File: config.mk
export PLATFORM = ihp-sg13g2
export DESIGN_NAME = comparador_serie_d_i
export DESIGN_NICKNAME = d
export VERILOG_FILES = /design/src/rtl/comparador_serie_d_i.sv
export SDC_FILE = /design/constraint.sdc
export NUM_CORES = 1
export LEC_CHECK = 0
export BUFFER_PORTS_ARGS = -buffer_cell sg13g2_buf_2
export CAP_MARGIN = 20
export CORE_AREA = 18 18 85 88
export CTS_CLUSTER_DIAMETER = 150
export CTS_CLUSTER_SIZE = 7
export DETAILED_ROUTE_END_ITERATION = 12
export DIE_AREA = 0 0 103 106
export PLACE_DENSITY = 0.78
export SYNTH_ARGS = -nofsm -noshare
export SYNTH_HDL_FRONTEND = slang
export SYNTH_SLANG_ARGS = --single-unit
File: constraint.sdc
create_clock -name clk -period 1.45 [get_ports clk]
set_clock_uncertainty 0.2 [all_clocks]
set_input_delay 0.29 -clock clk [delete_from_list [all_inputs] [get_ports clk]]
set_output_delay 0.29 -clock clk [all_outputs]
set_load 0.03 [all_outputs]
File: src/rtl/comparador_serie_d_i.sv
// Bit-serial LSB-first magnitude comparator.
// One bit pair per clock; p_x = (A<B) | (A==B & x_init).
module comparador_serie_d_i #(
    parameter int N = 8
) (
    input  logic         clk,
    input  logic         rst,
    input  logic         start,
    input  logic [N-1:0] a_w,
    input  logic [N-1:0] b_w,
    input  logic         x_init,
    output logic         busy,
    output logic         done,
    output logic         p_x
);

    localparam int            CW   = (N > 1) ? $clog2(N) : 1;
    localparam logic [CW-1:0] LAST = CW'(N - 1);

    typedef enum logic [1:0] {
        IDLE = 2'd0,
        RUN  = 2'd1,
        DONE = 2'd2
    } state_t;

    state_t        state_q, state_d;
    logic [N-1:0]  sa_q, sa_d;
    logic [N-1:0]  sb_q, sb_d;
    logic          x_q, x_d;
    logic          px_q, px_d;
    logic [CW-1:0] cnt_q, cnt_d;
    logic          a_bit, b_bit, x_nxt;

    assign a_bit = sa_q[0];
    assign b_bit = sb_q[0];

    // Later (more significant) bits override the carried state.
    assign x_nxt = (~a_bit & b_bit) | (x_q & ~a_bit) | (x_q & b_bit);

    assign busy = (state_q == RUN);
    assign done = (state_q == DONE);
    assign p_x  = px_q;

    // Next-state and datapath control; everything holds by default.
    always_comb begin
        state_d = state_q;
        sa_d    = sa_q;
        sb_d    = sb_q;
        x_d     = x_q;
        px_d    = px_q;
        cnt_d   = cnt_q;
        unique case (state_q)
            IDLE, DONE: begin
                if (start) begin
                    sa_d    = a_w;
                    sb_d    = b_w;
                    x_d     = x_init;
                    cnt_d   = '0;
                    state_d = RUN;
                end else begin
                    state_d = IDLE;
                end
            end
            RUN: begin
                x_d   = x_nxt;
                sa_d  = sa_q >> 1;
                sb_d  = sb_q >> 1;
                cnt_d = cnt_q + CW'(1);
                if (cnt_q == LAST) begin
                    px_d    = x_nxt;
                    cnt_d   = '0;
                    state_d = DONE;
                end
            end
            default: begin
                state_d = IDLE;
            end
        endcase
    end

    // State registers; reset aborts any run and clears the result.
    always_ff @(posedge clk) begin
        if (rst) begin
            state_q <= IDLE;
            sa_q    <= '0;
            sb_q    <= '0;
            x_q     <= 1'b0;
            px_q    <= 1'b0;
            cnt_q   <= '0;
        end else begin
            state_q <= state_d;
            sa_q    <= sa_d;
            sb_q    <= sb_d;
            x_q     <= x_d;
            px_q    <= px_d;
            cnt_q   <= cnt_d;
        end
    end

endmodule

After elaboration in Yosys (flattened, before gate mapping)
Cells that the tools add are included.

word-level totals
  register bits after elaboration = 23
  bits in latches = 0
  memory bits (writable) = 0
  bits in read-only memories = 0
  input port bits = 20
  output and inout bits = 3
  logic and storage cells = 35
  memories kept = 0

cells by class
  add/sub/neg operators = 1
  multiply operators = 0
  divide/modulo/power cells = 0
  order comparisons = 0
  equality and inequality tests = 5
  shift operators = 0
  muxes and demuxes = 12
  bitwise operators = 6
  reductions and logical operators = 5

operator list
  operator             number
  $pmux 8 s2           2
  $mux 8               2
  $mux 3               2
  $pmux 3 s2           1
  $pmux 2 s2           1
  $reduce_and 2->1     2
  $add 3x1->3 const B  1
  $and 1x1->1          3
  $eq 3x3->1 const B   1
  $eq 2x1->1 const B   1
  $eq 2x2->1 const B   1
  $logic_not 2->1      1
  $mux 1               2
  $mux 2               1
  $ne 2x1->1 const B   1
  $ne 2x2->1 const B   1
  $or 1x1->1           2
  $pmux 1 s2           1
  $reduce_bool 2->1    1
  $reduce_or 2->1      1
  $not 1->1            1

Depth between registers and ports, before layout
Gate-level depths: netlist (run 1).

  word-level depth = 5
  gate-level depth with buffers = 7

Worst setup path before layout (run 1)
OpenSTA, ideal clock, no wires.

  kind = input port to flip-flop
  from = in start
  to = reg sb_q[2]
  library setup time = 0.127 ns
  arrival = 0.805 ns
  required time = 1.123 ns
  setup slack = 0.318 ns
  cell stages on the path = 5
  buffers on the path = 1
  path through = nor2b_2 > buf_8 > mux2_1 > nor2_1 > nor3_2

on the way
  word-level cells in the longest chain between the ends = 2

ends and longest elaborated chain
  what                               line  text
  start: declaration                 8     input logic start,
  $ne 2x2->1 (no source line)        -
  $reduce_and 2->1 (no source line)  -
  end signal: assignment             86    sb_q <= '0;
  end signal: assignment             93    sb_q <= sb_d;
  end: declaration                   28    logic [N-1:0] sb_q, sb_d;

Every way passes these cells.
A chain may end at the register's enable or synchronous reset.

Final worst setup path (run 1)
  from = reg state_q[0]
  to = out busy

on the way
  word-level cells in the longest chain between the ends = 1

ends and longest elaborated chain
  what                      line  text
  start: declaration        26    state_t state_q, state_d;
  start signal: assignment  91    state_q <= state_d;
  $eq 2x1->1                40    assign busy = (state_q == RUN);
  end: declaration          12    output logic busy,

Every way passes these cells.

==> results.md, run 1 <==
- Synthesis Warnings: 1
- Max-fanout violation count: 0
- Area grow syn2layout: 13.2%
- # nets final: 196
- Top cells by area, synth: dfrbpq_1 (47%), nor3_2 (10%), mux2_1 (9.9%)
- Total GRT Usage: 5.14%
- Die Width: 103 um
- Max Fclk: 0.752 GHz
- Initial DRC Count: 29
- Clk buf depth: 2
- CTS tree: done
- # fillers: 253
- Leading area contributor after synthesis: dfrbpq_1
- Seq/Total Area, Yosys: 47.4%
- CP top delay family: buffers and inverters
- CTS Root Buffer Type: buf_2
- DP Wirelength: 2940 um
- Antenna cell count: 0
- Maximum net fanout on the critical path: 8
- Post-Route WL: 3640 um
- Wire per inst: 20.8 um
- Gates resized, CTS repair: 0
- Worst vdd ir: 4160 uV
- Data required time of the critical path: 0.96 ns
- Vias per cell: 5.41
- RSZ-0062 raised after global routing: false
- Final Core Density: 59.3%
- Arr. time, crit path: 0.84 ns
- Num CTS Buffers: 5
- Setup TNS: 0 ns
- Slew headroom: 90.5%
- Finished layout cell area: 2690 um^2
- Synthesis-stage register bit count: 23
- Die area: 10900 um^2
- XOR/XNOR Fraction of Synth Area: 0.610%
- Status: finished, final reports clean
- Synth Cell Area: 2380 um^2
- Number of core rows: 18
- First-pass GRT wire length: 6070 um
- Pwr/cell area: 490 nW/um^2
- Depth of the CTS H-tree: 2
- Multi-input gate area: 1030 um^2
- Final antenna-violating net count: 0
- DP Area: 2640 um^2
- Worst-skew pair later-pin latency: 0.20 ns
- Leak Pwr: 128 nW
- DRC: 0
- Compound-cell area share of the yosys netlist: 4.34%
- Final Max Slew Viols: 0
- Final setup viols: 0
- # hold bufs at CTS: 0
- Reg2Reg Setup Slack: 0.26 ns
- Mux contribution to synthesized area: 10.8%
- Post-CTS Setup Inserts: 0
- Synth Area per Inst: 19.5 um^2
- Vias in the first global route: 986
- Routability cong.: 0.488
- Die Ht: 106 um
- Final min period: 1.33 ns
- Worst Tran Pin Value: 0.238 ns
- Post-synth top cells: dfrbpq_1 (23), nor2_1 (23), nor3_2 (15)
- Worst hold path type: input pin to flip-flop
- Hold Vio Cnt, Final: 0
- CP dominant cell by count: buf_2
- Initial antenna violation count: 0
- Share of cells above drive strength 1: 34.9%
- Startpoint types: flip-flop
- Vias: 946
- Well tap count: 0
- Starting Density: 52.4%
- Combinational family with the most area after synthesis: simple AND/OR/NAND/NOR gates
- CP max-delay cell: dfrbpq_1
- Netlist cell types: 23
- WP buf/inv: 3
- Worst-path clk slew: 0.07 ns
- # IOs: 23
- Total global routing overflow: 0
- CORE AREA: 4540 um^2
- Buffers on Ports: 22
- Final Cycle Share: 91.7%
- Synth top area share: 47.4%
- Simple-gate portion of the synthesized area: 27.6%
- Crit path largest cell delay: 0.22 ns
- Endpoint class of the critical path: primary output
- Post-synthesis instance total: 122
- Sink Count: 23
- DRT Pass-1 Iters: 4
- Max cap viols: 0
- Critical path cell sequence: nand2b_2, inv_8, buf_2, buf_2
- Synth Flop Type: dfrbpq_1
- Critical Setup Path Class: flip-flop to primary output
- FF+latch area: 1130 um^2
- Largest net degree at the start of global routing: 9
-- per-stage QoR --
stage | power [mW] | setup slack (ns) | cells | hold slack [ns]
6_report | 1.32 | 0.120 | 175 | 0.0834
3_5_place_dp | 1.13 | 0.120 | 169 | 0.105
2_1_floorplan | 1.11 | 0.318 | 144 | 0.0821
5_1_grt | 1.37 | 0.0222 | 175 | 0.0669
4_1_cts | 1.32 | 0.0992 | 175 | 0.0711
3_3_place_gp | 1.12 | 0.171 | 169 | 0.101
-- final cells by class --
type                            instances  area share, %
Clock buffer                            5           1.68
Clock inverter                          1          0.202
Inverter                                2          0.876
Multi-Input combinational cell         87           38.3
Sequential cell                        23           41.8
Tie cell                               23           6.20
Timing Repair Buffer                   34           10.9
-- per-layer routing --
layer	global-route usage [%]	routed length, um	vias up
Metal5	0	0	-
Metal1	-	-	511
Metal2	14.1	2080	417
Metal3	7.45	1490	18
Metal4	0	68	0
-- worst register-to-register path: stages, from the launching register on --
cell and delay, ns:
dfrbpq_1 0.22, nand2b_2 0.15, inv_8 0.06, buf_2 0.10
buf_1 0.17, nor2_1 0.09, nor3_2 0.09
-- where the power goes --
part / internal (mW) / switching [mW]
Combinational: 0.0911 / 0.0999
Clock: 0.0711 / 0.129
Sequential: 0.910 / 0.0173
-- layout by cell type, fill, tap and decap left out, drive strengths merged --
cell type | netlist | final
a21oi | 4 | 4
a22oi | 2 | 2
buf | 9 | 39
dfrbpq | 23 | 23
inv | 2 | 3
mux2 | 14 | 14
nand2b | 2 | 2
nand3 | 2 | 2
nand3b | 2 | 2
nor2 | 34 | 34
nor2b | 4 | 4
nor3 | 17 | 17
o21ai | 5 | 5
tiehi | 1 | 23
xor2 | 1 | 1
-- logic make-up after synthesis --
family | Yosys count
mux | 14
simple gates | 61
buf+inv | 11
xor+xnor | 1
flops | 23
compound gates | 11
other cells | 1
-- state kept, by name (all words and copies together), names as in the netlist --
signal   count
cnt_q        3
x_q          1
state_q      2
sb_q         8
sa_q         8
p_x          1
-- path summary, 6_finish.rpt --
path	endpoint	from	cells after the start
setup / recovery	busy	state_q[0]	4
hold / removal	sa_q[0]	rst	2
setup reg to reg	sb_q[2]	state_q[0]	6
hold reg to reg	sb_q[7]	sb_q[7]	2
Power figures use the tool's default switching activity.
==> run 2, diff against run 1 <==
--- a/config.mk
+++ b/config.mk
@@ -8,11 +8,10 @@
 export BUFFER_PORTS_ARGS = -buffer_cell sg13g2_buf_2
 export CAP_MARGIN = 20
 export CORE_AREA = 18 18 85 88
-export CTS_CLUSTER_DIAMETER = 150
 export CTS_CLUSTER_SIZE = 7
 export DETAILED_ROUTE_END_ITERATION = 12
 export DIE_AREA = 0 0 103 106
-export PLACE_DENSITY = 0.78
+export PLACE_DENSITY = 0.75
 export SYNTH_ARGS = -nofsm -noshare
 export SYNTH_HDL_FRONTEND = slang
 export SYNTH_SLANG_ARGS = --single-unit
==> run 2 against run 1 <==
Wire length rose by 0.71%; highest routed layer is now Metal3; critical path depth rose by 1; non-clock buffer count rose by 2; power rose by 0.98%; clock power rose by 3%; clock-buffer cell count did not move; via count fell by 4.3%.
==> results.md, run 2 (same netlist as run 1, synthesis figures left out) <==
- Clock power share: 15.5% (was 15.2%)
- Final Max Slew Viols: 0 (unchanged)
- Initial antenna violation count: 0 (unchanged)
- Seq pwr share: 69.6% (was 70.3%)
- Total GRT Usage: 5.22% (was 5.14%)
- Starting Density: 52.4% (unchanged)
- Worst-path clk slew: 0.07 ns (about the same)
- Comb power frac: 14.9% (was 14.5%)
- Most frequent cells in the layout: buf_2 (30), nor2_1 (23), dfrbpq_1 (23), tiehi (23), nor3_2 (15) (was buf_2 (31), nor2_1 (23), dfrbpq_1 (23), tiehi (23), nor3_2 (15))
- CTS Root Buffer Type: buf_2 (unchanged)
- Max cap viols: 0 (unchanged)
- # IOs: 23 (unchanged)
- Setup ws final: 0.114 ns (was 0.120 ns)
- Worst-skew pair later-pin latency: 0.21 ns (was 0.20 ns)
- Arr. time, crit path: 0.85 ns (was 0.84 ns)
- Worst vdd ir: 2100 uV (was 4160 uV)
- Critical Path Start: state_q[1] (was state_q[0])
- Net Switching: 0.252 mW (was 0.246 mW)
- Final antenna-violating net count: 0 (unchanged)
- DRT Pass-1 Iters: 4 (unchanged)
- CORE AREA: 4540 um^2 (unchanged)
- Die Ht: 106 um (unchanged)
- Initial DRC Count: 41 (was 29)
- Area grow syn2layout: 15.1% (was 13.2%)
- Setup TNS: 0 ns (unchanged)
- Post-CTS Setup Inserts: 0 (unchanged)
- Vias in the first global route: 979 (was 986)
- Slew headroom: 92.6% (was 90.5%)
- Switch share: 18.9% (was 18.7%)
- Final Cycle Share: 92.1% (was 91.7%)
- Hold Vio Cnt, Final: 0 (unchanged)
- Critical Setup Path Class: flip-flop to primary output (unchanged)
- Final setup viols: 0 (unchanged)
- Regs by FF count: sa_q (8), sb_q (8), cnt_q (3) (unchanged)
- Maximum net fanout on the critical path: 7 (was 8)
- Gates resized, CTS repair: 0 (unchanged)
- # nets final: 198 (was 196)
- DP Wirelength: 2870 um (was 2940 um)
- Post-Route WL: 3670 um (was 3640 um)
- Status: finished, final reports clean (unchanged)
- # fillers: 244 (was 253)
- Num CTS Buffers: 5 (unchanged)
- Endpoint class of the critical path: primary output (unchanged)
- Sink Count: 23 (unchanged)
- Well tap count: 0 (unchanged)
- Wire per inst: 20.7 um (was 20.8 um)
- Max-fanout violation count: 0 (unchanged)
- Die area: 10900 um^2 (unchanged)
- Share of cells above drive strength 1: 35.0% (was 34.9%)
- Routability cong.: 0.489 (was 0.488)
- First-pass GRT wire length: 6080 um (was 6070 um)
- RSZ-0062 raised after global routing: false (unchanged)
- Largest net degree at the start of global routing: 9 (unchanged)
- Internal power: 1.08 mW (was 1.07 mW)
- Buffers on Ports: 22 (unchanged)
- Die Width: 103 um (unchanged)
- Pwr/cell area: 486 nW/um^2 (was 490 nW/um^2)
- # hold bufs at CTS: 0 (unchanged)
- Multi-input gate area: 1030 um^2 (unchanged)
- Total global routing overflow: 0 (unchanged)
- Startpoint types: flip-flop (unchanged)
- Vias: 905 (was 946)
- FF+latch area: 1130 um^2 (unchanged)
- Worst hold path type: input pin to flip-flop (unchanged)
- Leak Pwr: 125 nW (was 128 nW)
- Most common cell after layout, fill and taps aside: buf_2 (unchanged)
- Pre-CTS setup slack: 0.118 ns (was 0.120 ns)
- Number of core rows: 18 (unchanged)
- Data required time of the critical path: 0.96 ns (about the same)
- Antenna cell count: 0 (unchanged)
- Clk buf depth: 2 (unchanged)
- Vias per cell: 5.11 (was 5.41)
- Final min period: 1.34 ns (was 1.33 ns)
- Max Fclk: 0.748 GHz (was 0.752 GHz)
- Worst Tran Pin Value: 0.186 ns (was 0.238 ns)
- Depth of the CTS H-tree: 2 (unchanged)
- Reg2reg start: state_q[1] (was state_q[0])
- DRC: 0 (unchanged)
- Final Core Density: 60.3% (was 59.3%)
- Worst hold start: a_w[7] (was rst)
- CTS tree: done (unchanged)
run 2: cell count changes in the layout (fill, tap and decap cells not counted), sizes merged:
cell  before  now
buf       39   41
run 2: final timing paths:
kind / end / slack (ns) / depth (start not counted)
min reg2reg: sb_q[5] / 0.13 / 2
max reg2reg: sa_q[5] / 0.30 / 6
max: busy / 0.11 / 5
min: sa_q[7] / 0.08 / 3
run 2: power by group through the flow:
stage	Clock [mW]	Sequential [mW]	Combinational, mW
2_1_floorplan	0	0.938	0.173
3_3_place_gp	0	0.942	0.186
3_5_place_dp	0	0.943	0.192
4_1_cts	0.214	0.926	0.193
5_1_grt	0.239	0.927	0.220
6_report	0.207	0.927	0.198
run 2: area by class of cell:
type                            instances  share of cell area (%)
Clock inverter                          1                   0.199
Sequential cell                        23                    41.2
Multi-Input combinational cell         87                    37.6
Inverter                                2                   0.861
Clock buffer                            5                    1.66
Tie cell                               23                    6.10
Timing Repair Buffer                   36                    12.4
run 2: through the flow:
stage | cell area, um^2 | power (mW) | instances | hold slack [ns]
floorplan | 2540 | 1.11 | 144 | 0.0821
global placement | 2660 | 1.13 | 169 | 0.109
detailed placement | 2660 | 1.13 | 169 | 0.110
CTS | 2710 | 1.33 | 175 | 0.0714
global route | 2740 | 1.39 | 177 | 0.0606
finish | 2740 | 1.33 | 177 | 0.0778
run 2: worst max-delay path, stage by stage (launching register included):
cell	delay [ns]
dfrbpq_1	0.19
nand2b_2	0.11
buf_8	0.10
inv_8	0.03
buf_2	0.10
buf_2	0.13
run 2: layer usage:
layer,GRT usage [%],wire length [um],vias up
Metal1,-,-,514
Metal2,13.5,2060,391
Metal3,8.18,1600,0
Metal4,0,0,0
Metal5,0,0,-
